This design was run with a modified .lib file in place of the original IHP SG13G2 PDK's. Gate delays, capacitances and power were changed (see the excerpt below), so these are not the results of the original IHP SG13G2. The PDK's .lef, .gds and wire RC files are unchanged.

**config.mk**
```make
export PLATFORM = ihp-sg13g2
export DESIGN_NAME = mem_stage
export DESIGN_NICKNAME = d
export VERILOG_FILES = /design/src/rtl/mem_stage.sv
export SDC_FILE = /design/constraint.sdc
export NUM_CORES = 1
export LEC_CHECK = 0
export ABC_AREA = 1
export BUFFER_PORTS_ARGS = -buffer_cell sg13g2_buf_2
export CELL_PAD_IN_SITES_DETAIL_PLACEMENT = 0
export CELL_PAD_IN_SITES_GLOBAL_PLACEMENT = 1
export CORE_MARGIN = 20
export CORE_UTILIZATION = 43
export CTS_BUF_LIST = sg13g2_buf_8
export CTS_CLUSTER_DIAMETER = 100
export DETAILED_ROUTE_END_ITERATION = 16
export LIB_FILES = /design/modified/sg13g2_stdcell_typ_1p20V_25C.lib
export PLACE_DENSITY_LB_ADDON = 0.1
export SYNTH_ARGS = -nofsm -noshare
export SYNTH_HDL_FRONTEND = slang
export SYNTH_SLANG_ARGS = --single-unit
```
**constraint.sdc**
```tcl
create_clock -name clock -period 2.4 [get_ports clock]
set_input_delay 0.12 -clock clock [delete_from_list [all_inputs] [get_ports clock]]
set_output_delay 0.12 -clock clock [all_outputs]
set_load 0.02 [all_outputs]
```
**src/rtl/mem_stage.sv**
```systemverilog
// MIPS MEM stage: issues loads/stores to a variable-latency data memory and registers the MEM/WB bundle.
// Optional macro MEM_MISALIGN_TRAP_EN traps misaligned half/word accesses instead of truncating the address.
module mem_stage #(
  parameter int DM_TIMEOUT = 255
) (
  input  logic        clock,
  input  logic        reset,
  input  logic        ex_valid,
  input  logic [31:0] ex_o,
  input  logic [31:0] ex_b,
  input  logic [31:0] ex_insn,
  input  logic        ex_dmwe,
  input  logic        ex_rwe,
  input  logic        ex_rdst,
  input  logic        ex_rwd,
  output logic        stall,
  output logic        dm_req,
  output logic        dm_we,
  output logic [31:0] dm_addr,
  output logic [31:0] dm_wdata,
  output logic [3:0]  dm_be,
  input  logic        dm_ack,
  input  logic [31:0] dm_rdata,
  output logic        wb_valid,
  output logic [31:0] wb_o,
  output logic [31:0] wb_d,
  output logic [31:0] wb_insn,
  output logic        wb_rwe,
  output logic        wb_rdst,
  output logic        wb_rwd,
  output logic        dm_err,
  output logic        misalign
);

  typedef enum logic {IDLE, WAIT} state_t;
  typedef enum logic [1:0] {SZ_BYTE, SZ_HALF, SZ_WORD} size_t;

  state_t      state, state_next;
  logic [31:0] lat_o, lat_insn;
  logic        lat_rwe, lat_rdst, lat_rwd;
  logic [31:0] wait_cnt;

  function automatic size_t op_size(input logic [5:0] op);
    case (op)
      6'h20, 6'h24, 6'h28: op_size = SZ_BYTE;
      6'h21, 6'h25, 6'h29: op_size = SZ_HALF;
      default:             op_size = SZ_WORD;
    endcase
  endfunction

  function automatic logic op_signed(input logic [5:0] op);
    op_signed = (op == 6'h20) || (op == 6'h21);
  endfunction

  logic        mem_op, trap, accept_mem, ack_hit, timeout_hit;
  size_t       ex_size, lat_size;
  logic [31:0] req_wdata, load_data;
  logic [3:0]  req_be;
  logic [7:0]  ld_byte;
  logic [15:0] ld_half;

  always_comb begin
    ex_size = op_size(ex_insn[31:26]);
    mem_op  = ex_valid & (ex_dmwe | ex_rwd);
`ifdef MEM_MISALIGN_TRAP_EN
    trap = mem_op && (((ex_size == SZ_HALF) && ex_o[0]) ||
                      ((ex_size == SZ_WORD) && (ex_o[1:0] != 2'b00)));
`else
    trap = 1'b0;
`endif
    accept_mem  = (state == IDLE) && mem_op && !trap;
    ack_hit     = (state == WAIT) && dm_ack;
    timeout_hit = (DM_TIMEOUT != 0) && (state == WAIT) && !dm_ack &&
                  (wait_cnt == 32'(DM_TIMEOUT - 1));
    stall = accept_mem || ((state == WAIT) && !dm_ack && !timeout_hit);
  end

  always_comb begin
    state_next = state;
    case (state)
      IDLE:    if (accept_mem) state_next = WAIT;
      WAIT:    if (ack_hit || timeout_hit) state_next = IDLE;
      default: state_next = IDLE;
    endcase
  end

  // Store lanes are big-endian: byte lane 0 is bits 31:24, half 0 is bits 31:16.
  always_comb begin
    req_wdata = ex_b;
    req_be    = 4'b1111;
    case (ex_size)
      SZ_BYTE: begin
        req_wdata = {4{ex_b[7:0]}};
        req_be    = 4'b1000 >> ex_o[1:0];
      end
      SZ_HALF: begin
        req_wdata = {2{ex_b[15:0]}};
        req_be    = ex_o[1] ? 4'b0011 : 4'b1100;
      end
      default: ;
    endcase
    if (!ex_dmwe) req_be = 4'b0000;
  end

  always_comb begin
    lat_size = op_size(lat_insn[31:26]);
    ld_byte  = 8'h00;
    case (lat_o[1:0])
      2'd0: ld_byte = dm_rdata[31:24];
      2'd1: ld_byte = dm_rdata[23:16];
      2'd2: ld_byte = dm_rdata[15:8];
      2'd3: ld_byte = dm_rdata[7:0];
      default: ;
    endcase
    ld_half = lat_o[1] ? dm_rdata[15:0] : dm_rdata[31:16];
    case (lat_size)
      SZ_BYTE: load_data = op_signed(lat_insn[31:26]) ? {{24{ld_byte[7]}}, ld_byte} : {24'h0, ld_byte};
      SZ_HALF: load_data = op_signed(lat_insn[31:26]) ? {{16{ld_half[15]}}, ld_half} : {16'h0, ld_half};
      default: load_data = dm_rdata;
    endcase
  end

  always_ff @(posedge clock) begin
    if (reset) begin
      state    <= IDLE;
      dm_req   <= 1'b0;
      dm_we    <= 1'b0;
      dm_addr  <= 32'h0;
      dm_wdata <= 32'h0;
      dm_be    <= 4'h0;
      dm_err   <= 1'b0;
      misalign <= 1'b0;
      wb_valid <= 1'b0;
      wb_o     <= 32'h0;
      wb_d     <= 32'h0;
      wb_insn  <= 32'h0;
      wb_rwe   <= 1'b0;
      wb_rdst  <= 1'b0;
      wb_rwd   <= 1'b0;
      lat_o    <= 32'h0;
      lat_insn <= 32'h0;
      lat_rwe  <= 1'b0;
      lat_rdst <= 1'b0;
      lat_rwd  <= 1'b0;
      wait_cnt <= 32'h0;
    end else begin
      state    <= state_next;
      misalign <= 1'b0;
      if (state == IDLE) begin
        if (accept_mem) begin
          lat_o    <= ex_o;
          lat_insn <= ex_insn;
          lat_rwe  <= ex_rwe;
          lat_rdst <= ex_rdst;
          lat_rwd  <= ex_rwd;
          dm_req   <= 1'b1;
          dm_we    <= ex_dmwe;
          dm_addr  <= {ex_o[31:2], 2'b00};
          dm_wdata <= req_wdata;
          dm_be    <= req_be;
          wb_valid <= 1'b0;
          wait_cnt <= 32'h0;
        end else begin
          wb_valid <= ex_valid;
          wb_o     <= ex_o;
          wb_insn  <= ex_insn;
          wb_rwe   <= ex_rwe & ~trap;
          wb_rdst  <= ex_rdst;
          wb_rwd   <= ex_rwd;
          wb_d     <= 32'h0;
          misalign <= trap;
        end
      end else if (ack_hit || timeout_hit) begin
        // A timed-out access still retires, but as a no-op so no register is corrupted.
        dm_req   <= 1'b0;
        wb_valid <= 1'b1;
        wb_o     <= lat_o;
        wb_insn  <= lat_insn;
        wb_rdst  <= lat_rdst;
        wb_rwd   <= lat_rwd;
        wb_rwe   <= ack_hit & lat_rwe;
        wb_d     <= ack_hit ? load_data : 32'h0;
        if (timeout_hit) dm_err <= 1'b1;
      end else begin
        wb_valid <= 1'b0;
        wait_cnt <= wait_cnt + 32'd1;
      end
    end
  end

endmodule

```
**ihp-sg13g2_excerpts/config.mk**
```make
# Some lines of ihp-sg13g2/config.mk
# A value set with ?= is a default, which the design's own settings replace.
export DONT_USE_CELLS += \
sg13g2_lgcp_1 \
sg13g2_sighold \
sg13g2_slgcp_1 \
sg13g2_dfrbp_2
export MIN_ROUTING_LAYER    ?= Metal2
export MAX_ROUTING_LAYER    ?= Metal5
```
**ihp-sg13g2_excerpts/tech.lef**
```lef
# Some lines of ihp-sg13g2/lef/sg13g2_tech.lef
LAYER Metal1
  TYPE ROUTING ;
  DIRECTION HORIZONTAL ;
  PITCH 0.42 ;
  WIDTH 0.16 ;
END Metal1
LAYER Metal2
  TYPE ROUTING ;
  DIRECTION VERTICAL ;
  PITCH 0.48 ;
  WIDTH 0.20 ;
END Metal2
LAYER Metal3
  TYPE ROUTING ;
  DIRECTION HORIZONTAL ;
  PITCH 0.42 ;
  WIDTH 0.20 ;
END Metal3
LAYER Metal4
  TYPE ROUTING ;
  DIRECTION VERTICAL ;
  PITCH 0.48 ;
  WIDTH 0.20 ;
END Metal4
LAYER Metal5
  TYPE ROUTING ;
  DIRECTION HORIZONTAL ;
  PITCH 0.42 ;
  WIDTH 0.20 ;
END Metal5
# Some lines of ihp-sg13g2/lef/sg13g2_stdcell.lef
SITE CoreSite
  CLASS CORE ;
  SIZE 0.48 BY 3.78 ;
END CoreSite
```
**ihp-sg13g2_excerpts/setRC.tcl**
```tcl
# Some lines of ihp-sg13g2/setRC.tcl
# Resistance in kohm and capacitance in pF, per um of wire. Final timing uses extracted values instead.
set_layer_rc -layer Metal2 -resistance 2.53519E-03 -capacitance 1.69121E-04
set_layer_rc -layer Metal3 -resistance 1.54329E-03 -capacitance 1.82832E-04
set_layer_rc -layer Metal4 -resistance 6.31424E-04 -capacitance 1.66454E-04
set_layer_rc -layer Metal5 -resistance 6.84051E-04 -capacitance 8.57431E-05
set_wire_rc -signal -resistance 2.07259E-03 -capacitance 1.73072E-04
set_wire_rc -clock -resistance 2.48603E-03 -capacitance 1.44812E-04
```
**ihp-sg13g2_excerpts/modified/cells.lib**
```liberty
/* modified .lib (not the original values) */
/* Excerpt of the modified library that the flow read. It holds, for a selection of cell families,
   the type with the most total area after synthesis of run 1. Some cells of the worst setup path
   after layout of run 1 are included. Delay tables are given for some arcs of that path, cut to the
   rows and columns near its slews and loads. Where several tables fit an arc's edges, the slowest
   sets its delay; tables that set no delay on this path are left out. The other tables are samples,
   cut to their first index points. Everything else is left out. */
/* /design/modified/sg13g2_stdcell_typ_1p20V_25C.lib (modified) */
library (sg13g2_stdcell_typ_1p20V_25C) {
  delay_model : table_lookup;
  capacitive_load_unit (1,pf);
  leakage_power_unit : "1pW";
  time_unit : "1ns";
  voltage_unit : "1V";
  nom_voltage : 1.2;
  power_lut_template (POWER_7x7ds1) {
    variable_1 : input_transition_time;
    variable_2 : total_output_net_capacitance;
  }
  lu_table_template (TIMING_DELAY_7x7ds1) {
    variable_1 : input_net_transition;
    variable_2 : total_output_net_capacitance;
  }
  power_lut_template (passive_POWER_7x1ds1) {
    variable_1 : input_transition_time;
  }
  cell (sg13g2_a21oi_1) {
    area : 9.072;
    cell_leakage_power : 61.8176;
    pin (Y) {
      direction : "output";
      function : "!((A1*A2)+B1)";
      timing () {
        related_pin : "B1";
        timing_sense : negative_unate;
        timing_type : combinational;
        when : "(A1 * !A2)";
        cell_rise (TIMING_DELAY_7x7ds1) {
          index_1 ("0.0186, 0.0966");
          index_2 ("0.001, 0.0234");
          values ( \
            "0.0336314, 0.13519", \
            "0.0543204, 0.16197" \
          );
        }
      }
      internal_power () {
        related_pin : "B1";
        rise_power (POWER_7x7ds1) {
          index_1 ("0.0186, 0.0966, 0.174");
          index_2 ("0.001, 0.0234, 0.039");
          values ( \
            "0.00218273, 0.00261823, 0.00257806", \
            "0.00212488, 0.00237601, 0.00242276", \
            "0.00227476, 0.0023015, 0.00235942" \
          );
        }
      }
    }
    pin (A1) {
      direction : "input";
      capacitance : 0.00298378;
    }
    pin (A2) {
      direction : "input";
      capacitance : 0.003019;
    }
    pin (B1) {
      direction : "input";
      capacitance : 0.00284951;
    }
  }
  cell (sg13g2_and2_1) {
    area : 9.072;
    cell_leakage_power : 132.106;
    pin (X) {
      direction : "output";
      function : "(A*B)";
      timing () {
        related_pin : "A";
        timing_sense : positive_unate;
        timing_type : combinational;
        cell_rise (TIMING_DELAY_7x7ds1) {
          index_1 ("0.0186, 0.0966");
          index_2 ("0.001, 0.0234, 0.039");
          values ( \
            "0.0563529, 0.11482, 0.151967", \
            "0.0837141, 0.143008, 0.180091" \
          );
        }
      }
    }
    pin (A) {
      direction : "input";
      capacitance : 0.00310192;
    }
    pin (B) {
      direction : "input";
      capacitance : 0.00309407;
    }
  }
  cell (sg13g2_buf_1) {
    area : 7.2576;
    cell_leakage_power : 65.087;
    pin (X) {
      direction : "output";
      function : "A";
      timing () {
        related_pin : "A";
        timing_sense : positive_unate;
        timing_type : combinational;
        cell_rise (TIMING_DELAY_7x7ds1) {
          index_1 ("0.0966, 0.174, 0.3294, 0.6408");
          index_2 ("0.0234, 0.039, 0.0648");
          values ( \
            "0.176089, 0.227592, 0.312334", \
            "0.201519, 0.252925, 0.337809", \
            "0.239191, 0.290499, 0.375", \
            "0.293829, 0.344698, 0.429092" \
          );
        }
      }
    }
    pin (A) {
      direction : "input";
      capacitance : 0.0028066;
    }
  }
  cell (sg13g2_dfrbpq_1) {
    area : 48.9888;
    cell_leakage_power : 367.572;
    pin (Q) {
      direction : "output";
      function : "IQ";
      timing () {
        related_pin : "CLK";
        timing_sense : non_unate;
        timing_type : rising_edge;
        cell_rise (TIMING_DELAY_7x7ds1) {
          index_1 ("0.0186, 0.0966");
          index_2 ("0.001, 0.0234");
          values ( \
            "0.164128, 0.232634", \
            "0.203577, 0.272687" \
          );
        }
      }
    }
    pin (CLK) {
      direction : "input";
      capacitance : 0.0034621;
      internal_power () {
        rise_power (passive_POWER_7x1ds1) {
          index_1 ("0.0186, 0.0966, 0.174");
          values ( \
            "0.0165702, 0.0159907, 0.0160303" \
          );
        }
      }
    }
    pin (D) {
      direction : "input";
      capacitance : 0.00177452;
    }
    pin (RESET_B) {
      direction : "input";
      capacitance : 0.00635832;
    }
    ff (IQ,IQN) {
      clear : "RESET_B'";
      clocked_on : "CLK";
      next_state : "D";
    }
  }
  cell (sg13g2_dlygate4sd3_1) {
    area : 16.3296;
    pin (X) {
      direction : "output";
      function : "A";
      timing () {
        related_pin : "A";
        timing_sense : positive_unate;
        timing_type : combinational;
        cell_rise (TIMING_DELAY_7x7ds1) {
          index_1 ("0.0186, 0.0966");
          index_2 ("0.001, 0.0234");
          values ( \
            "0.40716, 0.499087", \
            "0.455089, 0.547061" \
          );
        }
      }
    }
    pin (A) {
      direction : "input";
      capacitance : 0.00186217;
    }
  }
  cell (sg13g2_inv_1) {
    area : 5.4432;
    cell_leakage_power : 39.692;
    pin (Y) {
      direction : "output";
      function : "!(A)";
    }
    pin (A) {
      direction : "input";
      capacitance : 0.00358431;
    }
  }
  cell (sg13g2_inv_2) {
    area : 7.2576;
    pin (Y) {
      direction : "output";
      function : "!(A)";
      timing () {
        related_pin : "A";
        timing_sense : negative_unate;
        timing_type : combinational;
        cell_rise (TIMING_DELAY_7x7ds1) {
          index_1 ("0.0966, 0.174");
          index_2 ("0.001, 0.0468, 0.078");
          values ( \
            "0.0420794, 0.158395, 0.214621", \
            "0.0516581, 0.200131, 0.263105" \
          );
        }
      }
    }
    pin (A) {
      direction : "input";
      capacitance : 0.0070936;
    }
  }
  cell (sg13g2_mux2_1) {
    area : 18.144;
    cell_leakage_power : 172.437;
    pin (X) {
      direction : "output";
      function : "(!S*A0)+(S*A1)";
      timing () {
        related_pin : "A0";
        timing_sense : positive_unate;
        timing_type : combinational;
        cell_rise (TIMING_DELAY_7x7ds1) {
          index_1 ("0.0186, 0.0966");
          index_2 ("0.001, 0.0234, 0.039");
          values ( \
            "0.106535, 0.201764, 0.261622", \
            "0.154424, 0.250102, 0.31009" \
          );
        }
      }
    }
    pin (A0) {
      direction : "input";
      capacitance : 0.00372594;
    }
    pin (A1) {
      direction : "input";
      capacitance : 0.00386538;
    }
    pin (S) {
      direction : "input";
      capacitance : 0.00676742;
    }
  }
  cell (sg13g2_nand2_1) {
    area : 7.2576;
    cell_leakage_power : 43.0602;
    pin (Y) {
      direction : "output";
      function : "!(A*B)";
      timing () {
        related_pin : "A";
        timing_sense : negative_unate;
        timing_type : combinational;
        cell_fall (TIMING_DELAY_7x7ds1) {
          index_1 ("0.0966, 0.174");
          index_2 ("0.001, 0.0234");
          values ( \
            "0.0592829, 0.185471", \
            "0.0736654, 0.225342" \
          );
        }
      }
    }
    pin (A) {
      direction : "input";
      capacitance : 0.00303023;
    }
    pin (B) {
      direction : "input";
      capacitance : 0.00312703;
    }
  }
  cell (sg13g2_nor2_1) {
    area : 7.2576;
    cell_leakage_power : 53.071;
    pin (Y) {
      direction : "output";
      function : "!(A+B)";
      timing () {
        related_pin : "B";
        timing_sense : negative_unate;
        timing_type : combinational;
        cell_rise (TIMING_DELAY_7x7ds1) {
          index_1 ("0.0186, 0.0966");
          index_2 ("0.001, 0.0234, 0.039");
          values ( \
            "0.036507, 0.172921, 0.265716", \
            "0.0600678, 0.209284, 0.302182" \
          );
        }
      }
    }
    pin (A) {
      direction : "input";
      capacitance : 0.00377044;
    }
    pin (B) {
      direction : "input";
      capacitance : 0.00361963;
    }
  }
  cell (sg13g2_o21ai_1) {
    area : 9.072;
    cell_leakage_power : 60.7872;
    pin (Y) {
      direction : "output";
      function : "!((A1+A2)*B1)";
      timing () {
        related_pin : "A2";
        timing_sense : negative_unate;
        timing_type : combinational;
        cell_fall (TIMING_DELAY_7x7ds1) {
          index_1 ("0.0966, 0.174");
          index_2 ("0.001, 0.0234");
          values ( \
            "0.0625656, 0.168741", \
            "0.0752713, 0.197652" \
          );
        }
      }
      internal_power () {
        related_pin : "B1";
        rise_power (POWER_7x7ds1) {
          index_1 ("0.0186, 0.0966, 0.174");
          index_2 ("0.001, 0.0234, 0.039");
          values ( \
            "0.00146722, 0.00191215, 0.00190555", \
            "0.00133435, 0.00170767, 0.00174143", \
            "0.00146281, 0.00158234, 0.00170048" \
          );
        }
      }
    }
    pin (A1) {
      direction : "input";
      capacitance : 0.00445045;
    }
    pin (A2) {
      direction : "input";
      capacitance : 0.00440959;
    }
    pin (B1) {
      direction : "input";
      capacitance : 0.00423671;
    }
  }
  cell (sg13g2_or3_1) {
    area : 12.7008;
    cell_leakage_power : 53.6461;
    pin (X) {
      direction : "output";
      function : "(A+B+C)";
      timing () {
        related_pin : "A";
        timing_sense : positive_unate;
        timing_type : combinational;
        cell_rise (TIMING_DELAY_7x7ds1) {
          index_1 ("0.0186, 0.0966, 0.174");
          index_2 ("0.001, 0.0234");
          values ( \
            "0.0632653, 0.129553", \
            "0.103333, 0.170007", \
            "0.130574, 0.198319" \
          );
        }
      }
    }
    pin (A) {
      direction : "input";
      capacitance : 0.00316496;
    }
    pin (B) {
      direction : "input";
      capacitance : 0.00308371;
    }
    pin (C) {
      direction : "input";
      capacitance : 0.00293176;
    }
  }
  cell (sg13g2_tiehi) {
    area : 7.2576;
    cell_leakage_power : 35.4203;
    pin (L_HI) {
      direction : "output";
      function : "1";
    }
  }
}
```
# results with the modified .lib
### Word level (Yosys, flattened, before mapping)

Index checks and enable logic that the tools add are counted.

| word-level totals | value |
|---|---|
| input bits | 136 |
| bits in registers | 269 |
| output and inout port bits | 173 |

| operators by class | value |
|---|---|
| reduce and logical (&&, ||, !) cells | 23 |
| shift-type cells | 1 |
| $add $sub $neg | 1 |
| bitwise logic cells | 4 |
| muxes and demuxes | 42 |
| equal/unequal tests | 21 |

Operators by type and width:

| cell | count |
|---|---|
| 2-to-1 mux 32 bit | 15 |
| one-hot mux 32 bit (2 select lines) | 2 |
| == test 6 bit, second input constant | 12 |
| adder 32 x 1 -> 32 bit, second input constant | 1 |
| == test 32 x 8 -> 1 bit, second input constant | 1 |
| one-hot mux 8 bit (4 select lines) | 1 |
| 2-to-1 mux 1 bit | 17 |
| 2-to-1 mux 16 bit | 1 |
| OR reduction 3 bit | 4 |
| 2-to-1 mux 4 bit | 2 |
| one-hot mux 2 bit (2 select lines) | 2 |
| one-hot mux 4 bit (2 select lines) | 1 |
| AND reduction 2 bit | 4 |
| == test 2 x 1 -> 1 bit, second input constant | 3 |
| zero test 2 bit | 3 |
| logical AND 1 bit | 5 |
| == test 2 bit, second input constant | 2 |
| inequality test 2 bit, second input constant | 2 |
| right shift 4 x 2 -> 4 bit, first input constant | 1 |
| logical OR 1 bit | 3 |
| AND reduction 3 bit | 1 |
| bitwise AND 1 bit | 2 |
| zero test 1 bit | 2 |
| inequality test 2 x 1 -> 1 bit, second input constant | 1 |
| 4 further kinds | 4 |

### Depth between registers and ports, before layout

Gate-level depths: netlist of run 1.

| logic depth | value |
|---|---|
| word-level depth | 8 |
| depth in mapped cells | 15 |
| gate-level depth less buffers | 13 |

### Worst setup path before layout of run 1

OpenSTA, ideal clock, no wires.

| timing path | value |
|---|---|
| path kind | register to register |
| start | register state |
| end | register wb_insn[0] |
| period minus slack after synthesis | 1.820 ns |
| buffers on the path | 5 |
| setup slack | 0.580 ns |
| stages on the path, launching flop included | 15 |
| arrival time | 1.692 ns |
| path through | dfrbpq_1 buf_4 inv_2 nor2_1 nand3_1 nor3_1 nand3_1 and2_1 buf_2 nor2_1 buf_16 buf_8 buf_2 o21ai_1 a21oi_1 |

| on the way | value |
|---|---|
| cells in the longest elaborated chain, start to end | 5 |
| elaborated cells between the ends (all ways) | 10 |
| those cells by class | eq/ne: 2; mux: 1; bitwise: 1; reduce/logical: 6 |

RTL lines:

| element | RTL line | text |
|---|---|---|
| start, declared | 38 | `state_t state, state_next;` |
| start signal, assigned | 147 | `state <= state_next;` |
| logical AND 1 bit (2 in series) | 73 | `timeout_hit = (DM_TIMEOUT != 0) && (state == WAIT) && !dm_ack &&` |
| logical OR 1 bit | 173 | `end else if (ack_hit \|\| timeout_hit) begin` |
| inequality test 2 x 1 -> 1 bit (no line) | n/a |  |
| AND reduction 2 bit (no line) | n/a |  |
| end signal, assigned | 166 | `wb_insn <= ex_insn;` |
| end signal, assigned | 178 | `wb_insn <= lat_insn;` |
| end, declared | 27 | `output logic [31:0] wb_insn,` |

Parallel ways exist; a longest one is shown, timed or not.
A chain may end at the register's enable or synchronous reset.

### Worst setup path after layout of run 1

| timing path | value |
|---|---|
| start | input port ex_rwd |
| end | register dm_wdata[26] |

| on the way | value |
|---|---|
| cells in the longest elaborated chain, start to end | 4 |

RTL lines:

| element | RTL line | text |
|---|---|---|
| start, declared | 15 | `input logic ex_rwd,` |
| bitwise OR 1 bit | 64 | `mem_op = ex_valid & (ex_dmwe \| ex_rwd);` |
| bitwise AND 1 bit | 64 |  |
| logical AND 1 bit | 71 | `accept_mem = (state == IDLE) && mem_op && !trap;` |
| AND reduction 2 bit (no line) | n/a |  |
| end signal, assigned | 159 | `dm_wdata <= req_wdata;` |
| end, declared | 20 | `output logic [31:0] dm_wdata,` |

No other way between the ends.

### Cells and area after synthesis of run 1, for the excerpt's cell types

Cells by type:

| cell type | count | total area (um^2) |
|---|---|---|
| dfrbpq_1 | 239 | 11708.3 |
| a21oi_1 | 211 | 1914.2 |
| o21ai_1 | 139 | 1261.0 |
| nor2_1 | 140 | 1016.1 |
| buf_1 | 101 | 733.0 |
| nand2_1 | 67 | 486.3 |
| inv_1 | 71 | 386.5 |
| mux2_1 | 8 | 145.2 |
| or3_1 | 3 | 38.1 |
| and2_1 | 4 | 36.3 |
| inv_2 | 4 | 29.0 |
| tiehi | 1 | 7.3 |
| other types (18) | 278 | 2892.3 |
| total | 1266 | 20653.4 |

### Worst setup path after layout of run 1, arc by arc

With extracted wires. A load is pins plus wire; the timer also models wire resistance, so a delay can differ from the table's value at that load.

| launch | value |
|---|---|
| path kind | input to register |
| arrival at the input port | 0.1200 ns |

Arc by arc:

| cell type | timing arc | edges | wire delay to the input (ns) | input transition (ns) | fanout | load capacitance (pF) | arc delay (ns) | output arrival (ns) |
|---|---|---|---|---|---|---|---|---|
| dlygate4sd3_1 | A->X | rise->rise | 0.0000 | 0.0001 | 1 | 0.0051 | 0.4127 | 0.5328 |
| buf_2 | A->X | rise->rise | 0.0000 | 0.0495 | 3 | 0.0146 | 0.1083 | 0.6411 |
| nor2_1 | A->Y | rise->fall | 0.0002 | 0.0484 | 2 | 0.0077 | 0.0545 | 0.6958 |
| nor2_1 | B->Y | fall->rise | 0.0000 | 0.0396 | 2 | 0.0127 | 0.1160 | 0.8118 |
| nand2_1 | A->Y | rise->fall | 0.0002 | 0.1248 | 2 | 0.0115 | 0.1277 | 0.9397 |
| inv_2 | A->Y | fall->rise | 0.0001 | 0.1019 | 7 | 0.0510 | 0.1685 | 1.1083 |
| buf_1 | A->X | rise->rise | 0.0008 | 0.1449 | 6 | 0.0384 | 0.2413 | 1.3503 |
| buf_1 | A->X | rise->rise | 0.0006 | 0.1913 | 8 | 0.0433 | 0.2709 | 1.6218 |
| buf_1 | A->X | rise->rise | 0.0004 | 0.2146 | 5 | 0.0326 | 0.2411 | 1.8634 |
| o21ai_1 | A2->Y | rise->fall | 0.0005 | 0.1641 | 1 | 0.0077 | 0.1095 | 1.9735 |
| a21oi_1 | B1->Y | fall->rise | 0.0001 | 0.0918 | 1 | 0.0059 | 0.0766 | 2.0502 |
| dlygate4sd3_1 | A->X | rise->rise | 0.0001 | 0.0634 | 1 | 0.0036 | 0.4455 | 2.4958 |

| end of the path | value |
|---|---|
| arrival time | 2.4958 ns |
| required time | 2.6428 ns |
| setup slack | 0.1470 ns |

# results with the modified .lib
==> reports/metrics.cfg, run 1 <==
[run]
drv_cap = 0

[clock_network]
cts_max_path_buffers = 3
cts_inserted_buffers = 39
cts_root_buf = buf_8
cts_setup_buffers = 0
cts_num_sinks = 239
clock_latency_ns = 0.36
h-tree-depth = 3
cts.clk_slew.worst_paths_ns = 0.04
cts_tree = built

[grt]
grt_pass1_wl_microns = 75590
grt_pass1_vias = 11130
grt_start_max_net_pins = 9
antenna_found_initial = 0
overflow = 0
grt.total_usage = 0.09712

[drt]
wl_per_cell_microns = 26.03
dr.pass1.iters = 4
wl_microns = 51320
antenna_left = 0
drt-initial-drc-count = 441
route.detailed.drc = 0
vias = 10670
vias_per_cell = 5.412

[synthesis]
yosysSeqAreaShare = 0.5669
ys_warn_count = 1
synth_mux_area_frac = 0.007028
synth_compound_area_frac = 0.2096
syn_avg_cell_area_sq_um = 16.32
synth-xor-area-share = 0
ys_ff_latch = 239
synth_comb_area_leader = compound AO/OA/AOI/OAI gates
synth_cells = 1266
synth_area_sq_um = 20660
ys_types = 30
synth_simple_gate_area_share = 0.1464

[critical_path]
cp-end-kind = flip-flop
rrSetupSlack_ns = 0.23
cp_num_buf_inv = 7
crit_arrival_ns = 2.50
path_max_fanout = 8
cp_data_required_time_ns = 2.64
critical_path.max_stage_delay_ns = 0.45
worstSetupPathType = in2reg
start_kind = input pin
cp_slowest_cell = dlygate4sd3_1
crit_family = buffers and inverters
crit_chain = dlygate4sd3_1, buf_2, nor2_1, nor2_1, nand2_1, inv_2, buf_1, buf_1, buf_1, o21ai_1, a21oi_1, dlygate4sd3_1
path_common_cell = buf_1

[cells_and_area]
num-nets-final = 2107
syn2layout_area_growth_pct = 35.35
drive_gt1_frac = 0.1942
diodes = 0
design_area_sq_um = 27960

[sta]
finalHoldViolations = 0
worstMarginPinSlew_ns = 0.5031
slew_viol_final = 0
period_share = 0.9388
setup_violations = 0
clock-skew-final_ns = 0.01183
slew_headroom = 0.7993
final.setup.tns_ns = 0
rsz0062_at_grt = false
max_freq_mhz = 443.9
min_period_ns = 2.253
drv_fanout = 0

[die]
tap_cells = 0
die_w_microns = 259.2
die_h_microns = 259.2
ios = 309
dieArea_sq_um = 67170
fp-row-count = 57
core_region_area_sq_um = 47160
initial_core_util = 0.4380

[worst_hold_path]
holdCritPathClass = in2reg

[power_and_ir_drop]
vdd_drop_max_mv = 10.70
power_density_nw_per_um2 = 463.9
leakage_nw = 827.9

[place]
place.gp.congestion = 0.5795
portBuffers = 305
placed_cell_area_sq_um = 25290
dp_hpwl_microns = 40420

[status]
status = complete, no violations

registers in the layout (all words and copies together), names as in the netlist, 4 cells and up:
signal / count
dm_wdata: 32
wb_o: 32
dm_be: 4
lat_o: 32
wb_insn: 32
wait_cnt: 32
lat_insn: 32
wb_d: 32
final timing paths:
path	cells past startpoint	from	to
hold reg to reg	2	wait_cnt[19]$_SDFFE_PP0P_	wait_cnt[19]$_SDFFE_PP0P_
hold / removal	4	ex_o[9]	wb_o[9]$_SDFFE_PP0P_
setup reg to reg	9	state$_SDFF_PP0_	dm_wdata[26]$_SDFFE_PP0P_
setup / recovery	12	ex_rwd	dm_wdata[26]$_SDFFE_PP0P_
metrics by stage:
stage	setup slack (ns)	hold slack [ns]	utilization	cells	total power [W]
global route	0.01302	0.001163	0.5929	1972	0.01328
global placement	0.2767	0.2848	0.5364	1827	0.009794
finish	0.1470	0.02631	0.5929	1972	0.01297
floorplan	0.5804	0.2184	-	1506	0.009286
CTS	0.02531	0.00009170	0.5899	1964	0.01300
detailed placement	0.2461	0.2932	0.5364	1827	0.009803
power by group:
part | total (W) | internal [W] | switching [W]
registers | 0.00860 | 0.00849 | 0.000107
clock network | 0.00310 | 0.00192 | 0.00118
logic | 0.00127 | 0.000607 | 0.000667
placed cells by master (no fill, tap or decap), drive strengths merged:
cell,Yosys,layout
a221oi,10,10
a22oi,93,93
nor2b,63,63
dfrbpq,239,239
nand2b,1,1
and2,4,4
mux2,8,8
nor3,51,51
buf,125,487
inv,76,77
tielo,1,3
or3,3,3
nand4,10,10
o21ai,139,139
and3,2,2
nand3,12,12
a21oi,211,211
nor4,3,3
dlygate4sd3,0,103
nor2,143,143
nand2,71,71
tiehi,1,239
Yosys cell counts:
master    count  area share
dfrbpq_1    239        0.57
a21oi_1     211       0.093
nor2_1      140       0.049
o21ai_1     139       0.061
buf_1       101       0.035
a22oi_1      93       0.049
inv_1        71       0.019
nand2_1      67       0.024
nor2b_1      63       0.028
nor3_1       44       0.019
buf_2        21      0.0092
nand3_1      12      0.0053
a221oi_1     10      0.0070
nand4_1      10      0.0053
mux2_1        8      0.0070
nor3_2        7      0.0055
and2_1        4      0.0018
inv_2         4      0.0014
nand2_2       4      0.0021
nor2_2        3      0.0016
nor4_1        3      0.0016
or3_1         3      0.0018
and3_1        2      0.0012
buf_16        1      0.0022
buf_4         1     0.00070
buf_8         1      0.0011
inv_4         1     0.00053
nand2b_1      1     0.00044
tiehi         1     0.00035
tielo         1     0.00035
kinds of logic after synthesis:
logic type             after synthesis
AOI/OAI and AO/OA                  453
other                                2
DFF                                239
buffers and inverters              201
muxes                                8
and+or+nand+nor                    363
layout make-up:
| cell class | instances | area [sq um] |
|---|---|---|
| fillers | 2613 | 19200 |
| flip-flops and latches | 239 | 11710 |
| multi-input cells | 824 | 7504 |
| repair buffers | 549 | 5590 |
| tie cells | 242 | 1756 |
| clock buffers | 41 | 967.1 |
| inverters | 76 | 428.2 |
| clock inverters | 1 | 5.443 |
worst register-to-register path, stage by stage (launching register included):
cell	delay, ns
dfrbpq_1	0.26
inv_2	0.12
nand2_1	0.12
inv_2	0.17
buf_1	0.24
buf_1	0.27
buf_1	0.24
o21ai_1	0.11
a21oi_1	0.08
dlygate4sd3_1	0.45
repair_timing:
item	4_1_cts	5_1_grt
hold endpoints to repair	84	8
hold buffers	95	8
endpoints found under the setup margin	0	4
gates resized for setup	0	3
per-layer routing:
metal / part of all wire / track usage / vias up / wire length [microns]
Metal1: - / - / 5719 / -
Metal2: 0.52 / 0.2292 / 4810 / 26510
Metal3: 0.47 / 0.1651 / 143 / 23920
Metal4: 0.017 / 0.0002599 / 0 / 892
Metal5: 0 / 0 / - / 0
Note: power is estimated with default switching activity, not from simulation.
==> inputs of run 2 (changes only) <==
--- a/config.mk
+++ b/config.mk
@@ -6,14 +6,14 @@
 export NUM_CORES = 1
 export LEC_CHECK = 0
 export ABC_AREA = 1
-export BUFFER_PORTS_ARGS = -buffer_cell sg13g2_buf_2
 export CELL_PAD_IN_SITES_DETAIL_PLACEMENT = 0
 export CELL_PAD_IN_SITES_GLOBAL_PLACEMENT = 1
 export CORE_MARGIN = 20
-export CORE_UTILIZATION = 43
+export CORE_UTILIZATION = 45
 export CTS_BUF_LIST = sg13g2_buf_8
 export CTS_CLUSTER_DIAMETER = 100
 export DETAILED_ROUTE_END_ITERATION = 16
+export DONT_BUFFER_PORTS = 1
 export LIB_FILES = /design/modified/sg13g2_stdcell_typ_1p20V_25C.lib
 export PLACE_DENSITY_LB_ADDON = 0.1
 export SYNTH_ARGS = -nofsm -noshare
# results with the modified .lib
==> run 2 against run 1 <==
Via count down 6.1%. Combinational power down 27%. Largest power group unchanged. Global-route usage up 0.27 points. First-iteration DRC count up 8.6%. Non-clock buffer count down 236. Clock skew about the same.
==> reports/metrics.cfg, run 2 (same netlist as run 1, synthesis figures left out) <==
[critical_path]
path_max_fanout = 7  ; was 8
crit_arrival_ns = 2.41  ; was 2.50 ns
cp_slowest_cell = dlygate4sd3_1  ; unchanged
cp-end-kind = flip-flop  ; unchanged
crit_chain = inv_1, nand4_1, nor4_2, nand3_1, and2_1, nor2_2, nor2_2, buf_1, nand2_1, o21ai_1, dlygate4sd3_1  ; was dlygate4sd3_1, buf_2, nor2_1, nor2_1, nand2_1, inv_2, buf_1, buf_1, buf_1, o21ai_1, a21oi_1, dlygate4sd3_1
critical_path.max_stage_delay_ns = 0.46  ; was 0.45 ns
crit_family = simple AND/OR/NAND/NOR gates  ; was buffers and inverters
start_kind = flip-flop  ; was input pin
path_common_cell = nor2_2  ; was buf_1
cp_data_required_time_ns = 2.64  ; about the same
worstSetupStartpoint = wait_cnt[21]$_SDFFE_PP0P_  ; was ex_rwd
r2r_start = wait_cnt[21]$_SDFFE_PP0P_  ; was state$_SDFF_PP0_
worstSetupPathType = reg2reg  ; was in2reg
cp_num_buf_inv = 3  ; was 7

[drt]
wl_per_cell_microns = 29.37  ; was 26.03 microns
vias = 10020  ; was 10670
antenna_left = 0  ; unchanged
routed.top_layer = Metal5  ; was Metal4
wl_metal4_microns = 1298  ; was 892 microns
route.detailed.drc = 0  ; unchanged
wl_metal2_microns = 25360  ; was 26510 microns
drt-initial-drc-count = 479  ; was 441
wl_microns = 50980  ; was 51320 microns
dr.pass1.iters = 4  ; unchanged
wl_metal3_microns = 24300  ; was 23920 microns
vias_per_cell = 5.774  ; was 5.412

[grt]
grt_start_max_net_pins = 79  ; was 9
antenna_found_initial = 0  ; unchanged
grt_pass1_vias = 10400  ; was 11130
grt.total_usage = 0.09985  ; was 0.09712
grt_pass1_wl_microns = 74770  ; was 75590 microns
overflow = 0  ; unchanged

[clock_network]
cts_root_buf = buf_8  ; unchanged
cts_inserted_buffers = 39  ; unchanged
clock_latency_ns = 0.36  ; about the same
cts_num_sinks = 239  ; unchanged
cts_max_path_buffers = 3  ; unchanged
h-tree-depth = 3  ; unchanged
cts.clk_slew.worst_paths_ns = 0.04  ; about the same
cts_tree = built  ; unchanged

[die]
tap_cells = 0  ; unchanged
die_h_microns = 254.3  ; was 259.2 microns
core_region_area_sq_um = 44510  ; was 47160 sq um
die_w_microns = 254.3  ; was 259.2 microns
fp-row-count = 55  ; was 57
initial_core_util = 0.4641  ; was 0.4380
ios = 309  ; unchanged
dieArea_sq_um = 64640  ; was 67170 sq um

[cells_and_area]
final_core_util = 0.5879  ; was 0.5929
layout_common_cells = 239 x dfrbpq_1, 239 x tiehi, 211 x a21oi_1, 162 x dlygate4sd3_1, 141 x buf_1  ; was 313 x buf_2, 239 x dfrbpq_1, 239 x tiehi, 211 x a21oi_1
num-nets-final = 1871  ; was 2107
drive_gt1_frac = 0.04205  ; was 0.1942
diodes = 0  ; unchanged
syn2layout_area_growth_pct = 26.68  ; was 35.35%
design_area_sq_um = 26170  ; was 27960 sq um

[place]
portBuffers = 0  ; was 305
pre_cts_slack_ns = 0.2720  ; was 0.2461 ns
place.gp.congestion = 0.5991  ; was 0.5795
placed_cell_area_sq_um = 22400  ; was 25290 sq um
dp_hpwl_microns = 37650  ; was 40420 microns

[sta]
clock-skew-final_ns = 0.01140  ; was 0.01183 ns
slew_viol_final = 0  ; unchanged
fin_ws_ns = 0.2283  ; was 0.1470 ns
hold_slack_ns = 0.02440  ; was 0.02631 ns
worstMarginPinSlew_ns = 0.5026  ; was 0.5031 ns
max_freq_mhz = 460.5  ; was 443.9 MHz
setup_violations = 0  ; unchanged
min_period_ns = 2.172  ; was 2.253 ns
finalHoldViolations = 0  ; unchanged
slew_headroom = 0.7996  ; was 0.7993
period_share = 0.9049  ; was 0.9388
drv_fanout = 0  ; unchanged

[power_and_ir_drop]
power_density_nw_per_um2 = 487.1  ; was 463.9 nW/um^2
vdd_drop_max_mv = 11.47  ; was 10.70 mV
leakage_nw = 794.9  ; was 827.9 nW
total_power_w = 0.01275  ; was 0.01297 W

[run]
drv_cap = 0  ; unchanged

[status]
status = complete, no violations  ; unchanged

[worst_hold_path]
min_from = reset  ; was ex_o[9]
holdCritPathClass = in2reg  ; unchanged

run 2: metrics by stage:
stage	TNS, ns	cells
after global routing	-0.07128	1736
after global placement	0	1516
after CTS	0	1719
after detailed placement	0	1516
final	0	1736
after floorplan	0	1506
run 2: layer usage:
layer | vias up | track usage
Metal5 | - | 0
Metal4 | 2 | 0.003345
Metal3 | 200 | 0.1709
Metal2 | 4570 | 0.2314
Metal1 | 5252 | -
run 2: layout make-up:
class	instances	area, sq um
Clock buffer	41	967.1
Multi-Input combinational cell	824	7519
Sequential cell	239	11710
Fill cell	2379	18340
Inverter	76	426.4
Tie cell	242	1756
Clock inverter	1	5.443
Timing Repair Buffer	313	3785
run 2: repair_timing:
item / in CTS / in global routing
resized for setup: 0 / 6
endpoints found under the hold margin: 207 / 1
setup buffers: 0 / 2
setup endpoints to repair: 0 / 2
hold buffers: 161 / 1
run 2: worst register-to-register path, delay by kind of cell (launching register included):
family          cells  stage delay (ns)
simple gates        7             1.03
buf+inv             3             0.74
flops               1             0.22
compound gates      1             0.05
run 2: worst paths after layout:
| kind | to | slack, ns | depth (start not counted) |
|---|---|---|---|
| max | wb_d[6]$_SDFFE_PP0P_ | 0.23 | 11 |
| max reg2reg | wb_d[6]$_SDFFE_PP0P_ | 0.23 | 11 |
| min reg2reg | wait_cnt[19]$_SDFFE_PP0P_ | 0.30 | 2 |
| min | wait_cnt[0]$_SDFFE_PP0P_ | 0.02 | 3 |
run 2: report_power, final:
group	total [W]	switching, W	internal (W)
sequential	0.00875	0.000252	0.00849
combinational	0.000927	0.000481	0.000446
clock	0.00307	0.00116	0.00192
==> inputs of run 3 (changes only) <==
--- a/config.mk
+++ b/config.mk
@@ -5,7 +5,6 @@
 export SDC_FILE = /design/constraint.sdc
 export NUM_CORES = 1
 export LEC_CHECK = 0
-export ABC_AREA = 1
 export CELL_PAD_IN_SITES_DETAIL_PLACEMENT = 0
 export CELL_PAD_IN_SITES_GLOBAL_PLACEMENT = 1
 export CORE_MARGIN = 20
==> constraint.sdc (replaced) <==
create_clock -name clock -period 1.85 [get_ports clock]
set_input_delay 0.0925 -clock clock [delete_from_list [all_inputs] [get_ports clock]]
set_output_delay 0.0925 -clock clock [all_outputs]
set_load 0.02 [all_outputs]
# results with the modified .lib
==> run 3 against run 2 <==
The flow now finishes with violations (hold timing). Via count is 3.6% higher. Die area is 6.8% higher. Sequential cell count stayed put. Non-clock buffer count is 25 lower. Wire length is 7.1% higher. Synthesized cell count is 8.6% higher. Count of clock-buffer cells in the layout stayed put. Critical path depth is 4 lower. Global-route usage is 0.18 points higher. Sequential power is 29% higher. Combinational power is 45% higher. Final cell count is 3.9% higher. Critical path type is now reg2out. Critical endpoint is now stall. Largest power group unchanged.
==> reports/metrics.cfg, run 3 <==
[power_and_ir_drop]
leakage_nw = 908.4  ; was 794.9 nW
combPwrFrac = 0.080  ; was 0.073
clkPwrFrac = 0.240  ; was 0.241
share_seq_of_total_power = 0.680  ; was 0.686
p_int_w = 0.01419  ; was 0.01086 W
power_density_nw_per_um2 = 604.1  ; was 487.1 nW/um^2
p_switching_w = 0.002480  ; was 0.001890 W
p_sw_frac = 0.1488  ; was 0.1483
vdd_drop_max_mv = 12.66  ; was 11.47 mV

[die]
dieArea_sq_um = 69030  ; was 64640 sq um
initial_core_util = 0.4582  ; was 0.4641
tap_cells = 0  ; unchanged
core_region_area_sq_um = 48720  ; was 44510 sq um
die_h_microns = 262.7  ; was 254.3 microns
fp-row-count = 58  ; was 55
ios = 309  ; unchanged
die_w_microns = 262.7  ; was 254.3 microns

[cells_and_area]
num-nets-final = 1939  ; was 1871
final_cells = 1804  ; was 1736
layout_common_cells = 239 x tiehi, 238 x nand2_1, 237 x dfrbpq_1, 199 x nor2_1, 137 x a21oi_1  ; was 239 x dfrbpq_1, 239 x tiehi, 211 x a21oi_1, 162 x dlygate4sd3_1, 141 x buf_1
syn2layout_area_growth_pct = 23.63  ; was 26.68%
diodes = 0  ; unchanged
final_core_util = 0.5664  ; was 0.5879
drive_gt1_frac = 0.05599  ; was 0.04205
final_common_cell = tiehi
design_area_sq_um = 27600  ; was 26170 sq um

[drt]
vias = 10390  ; was 10020
vias_per_cell = 5.758  ; was 5.774
antenna_left = 0  ; unchanged
drt-initial-drc-count = 540  ; was 479
dr.pass1.iters = 4  ; unchanged
route.detailed.drc = 0  ; unchanged
wl_per_cell_microns = 30.28  ; was 29.37 microns
wl_microns = 54620  ; was 50980 microns

[sta]
period_share = 0.9387
finalHoldViolations = 168  ; was 0
slew_viol_final = 0  ; unchanged
slew_headroom = 0.8313  ; was 0.7996
drv_fanout = 0  ; unchanged
worstMarginPinSlew_ns = 0.4230  ; was 0.5026 ns
clock-skew-final_ns = 0.009368  ; was 0.01140 ns
hold_slack_ns = -0.2028  ; was 0.02440 ns
setup_violations = 0  ; unchanged
min_period_ns = 1.737
max_freq_mhz = 575.8
final.setup.tns_ns = 0  ; unchanged

[critical_path]
start_kind = flip-flop  ; unchanged
critical_path.max_stage_delay_ns = 0.25  ; was 0.46 ns
cp-end-kind = output port  ; was flip-flop
cp_num_buf_inv = 3  ; unchanged
worstSetupPathType = reg2out  ; was reg2reg
cp_data_required_time_ns = 1.76  ; was 2.64 ns
rrSetupSlack_ns = 0.12  ; was 0.23 ns
endpoint = stall  ; was wb_d[6]$_SDFFE_PP0P_
cp_slowest_cell = or4_1  ; was dlygate4sd3_1
worstSetupStartpoint = wait_cnt[22]$_SDFFE_PP0P_  ; was wait_cnt[21]$_SDFFE_PP0P_
reg2reg_depth = 6  ; was 11
r2r_start = state$_SDFF_PP0_  ; was wait_cnt[21]$_SDFFE_PP0P_
r2r-end = lat_rwd$_SDFFE_PP0P_  ; was wb_d[6]$_SDFFE_PP0P_
crit_arrival_ns = 1.64  ; was 2.41 ns
path_depth = 7  ; was 11
path_max_fanout = 7  ; unchanged
crit_chain = nor4_2, nand3_1, or4_1, a21oi_2, inv_4, buf_4, buf_2  ; was inv_1, nand4_1, nor4_2, nand3_1, and2_1, nor2_2, nor2_2, buf_1, nand2_1, o21ai_1, dlygate4sd3_1
crit_family = simple AND/OR/NAND/NOR gates  ; unchanged

[clock_network]
cts_root_buf = buf_8  ; unchanged
cts_inserted_buffers = 39  ; unchanged
h-tree-depth = 3  ; unchanged
cts.clk_slew.worst_paths_ns = 0.04  ; about the same
cts_tree = built  ; unchanged
cts_num_sinks = 239  ; unchanged
clock_latency_ns = 0.36  ; about the same
cts_max_path_buffers = 3  ; unchanged

[grt]
grt.total_usage = 0.1017  ; was 0.09985
grt_start_max_net_pins = 183  ; was 79
grt_pass1_wl_microns = 80600  ; was 74770 microns
grt_pass1_vias = 10480  ; was 10400
overflow = 0  ; unchanged
antenna_found_initial = 1  ; was 0

[synthesis]
ys_ff_latch = 239  ; unchanged
synth_cells = 1375  ; was 1266
ys_warn_count = 1  ; unchanged
yosysSeqAreaShare = 0.5245  ; was 0.5669
yosys.area.top_type_share = 0.5245  ; was 0.5669
synth_area_sq_um = 22320  ; was 20660 sq um
synth_top_cells_by_count = 239 x dfrbpq_1, 238 x nand2_1, 199 x nor2_1  ; was 239 x dfrbpq_1, 211 x a21oi_1, 140 x nor2_1
synth_most_common_cell = dfrbpq_1  ; unchanged
yosysTopAreaCell = dfrbpq_1  ; unchanged
ys_types = 37  ; was 30
syn_avg_cell_area_sq_um = 16.24  ; was 16.32 sq um
yosys-top-cells-area = dfrbpq_1 52%, nand2_1 7.7%, mux2_1 7.6%  ; was dfrbpq_1 57%, a21oi_1 9.3%, o21ai_1 6.1%
ys.flop_type = dfrbpq_1  ; unchanged

[place]
portBuffers = 0  ; unchanged
placed_cell_area_sq_um = 24250  ; was 22400 sq um
place.gp.congestion = 0.5995  ; was 0.5991
dp.cells = 1620  ; was 1516
dp_hpwl_microns = 40670  ; was 37650 microns

[worst_hold_path]
holdCritPathClass = in2reg  ; unchanged
holdPathStages = 1  ; was 3

[status]
violations = hold timing
status = finished with violations  ; was complete, no violations

[run]
drv_cap = 0  ; unchanged

run 3: worst min-delay path by stage:
stage,from,end
global route,reset,lat_o[24]$_SDFFE_PP0P_
CTS,reset,lat_o[24]$_SDFFE_PP0P_
detailed placement,ex_o[9],lat_o[9]$_SDFFE_PP0P_
global placement,ex_o[15],lat_o[15]$_SDFFE_PP0P_
floorplan,ex_b[0],dm_wdata[0]$_SDFFE_PP0P_
finish,reset,lat_o[24]$_SDFFE_PP0P_
run 3: layout make-up:
type	count	area, sq um
Clock buffer	41	967.1
Clock inverter	1	5.443
Fill cell	2657	21130
Inverter	16	92.53
Multi-Input combinational cell	977	9384
Sequential cell	239	11710
Tie cell	242	1756
Timing Repair Buffer	288	3681
run 3: what timing repair did:
action                                  4_1_cts  5_1_grt
pin swaps                                     2        4
gates resized for setup                       5       12
endpoints found under the hold margin       193       48
hold buffers                                119       16
endpoints found under the setup margin        1       63
setup buffers                                 2        5
run 3: cell families after synthesis:
| logic type | share of synthesized area |
|---|---|
| buffers and inverters | 0.05665 |
| multiplexers | 0.07981 |
| AO/OA/AOI/OAI | 0.1000 |
| flip-flops | 0.5245 |
| XOR/XNOR | 0.005202 |
| AND/OR/NAND/NOR | 0.2332 |
| other | 0.0006502 |
run 3: power groups by stage:
stage / combinational [W] / sequential [W] / clock [W]
global placement: 0.000998 / 0.0115 / 0
detailed placement: 0.00101 / 0.0115 / 0
CTS: 0.00128 / 0.0113 / 0.00407
global route: 0.00146 / 0.0114 / 0.00426
finish: 0.00134 / 0.0113 / 0.00400
floorplan: 0.000818 / 0.0114 / 0
run 3: metal layers:
layer,vias to the layer above,global-route usage,wire length (microns)
Metal5,-,0,36
Metal1,5430,-,-
Metal3,215,0.1701,25530
Metal2,4740,0.2430,27720
Metal4,2,0.001004,1336
run 3: worst reg2reg max path, stage delays in order (launching register included):
cell           delay [ns]
dfrbpq_1             0.25
nor2b_1              0.23
nand2_1              0.12
a22oi_1              0.08
dlygate4sd3_1        0.46
nor2_1               0.04
dlygate4sd3_1        0.44
run 3: per-stage QoR:
stage	power [W]	worst slack [ns]	hold slack [ns]
floorplan	0.01217	0.1991	0.1931
global placement	0.01248	0.07079	0.1948
detailed placement	0.01249	0.05152	0.1975
CTS	0.01670	0.07051	-0.1748
global route	0.01708	-0.03405	-0.1745
finish	0.01667	0.1134	-0.2028
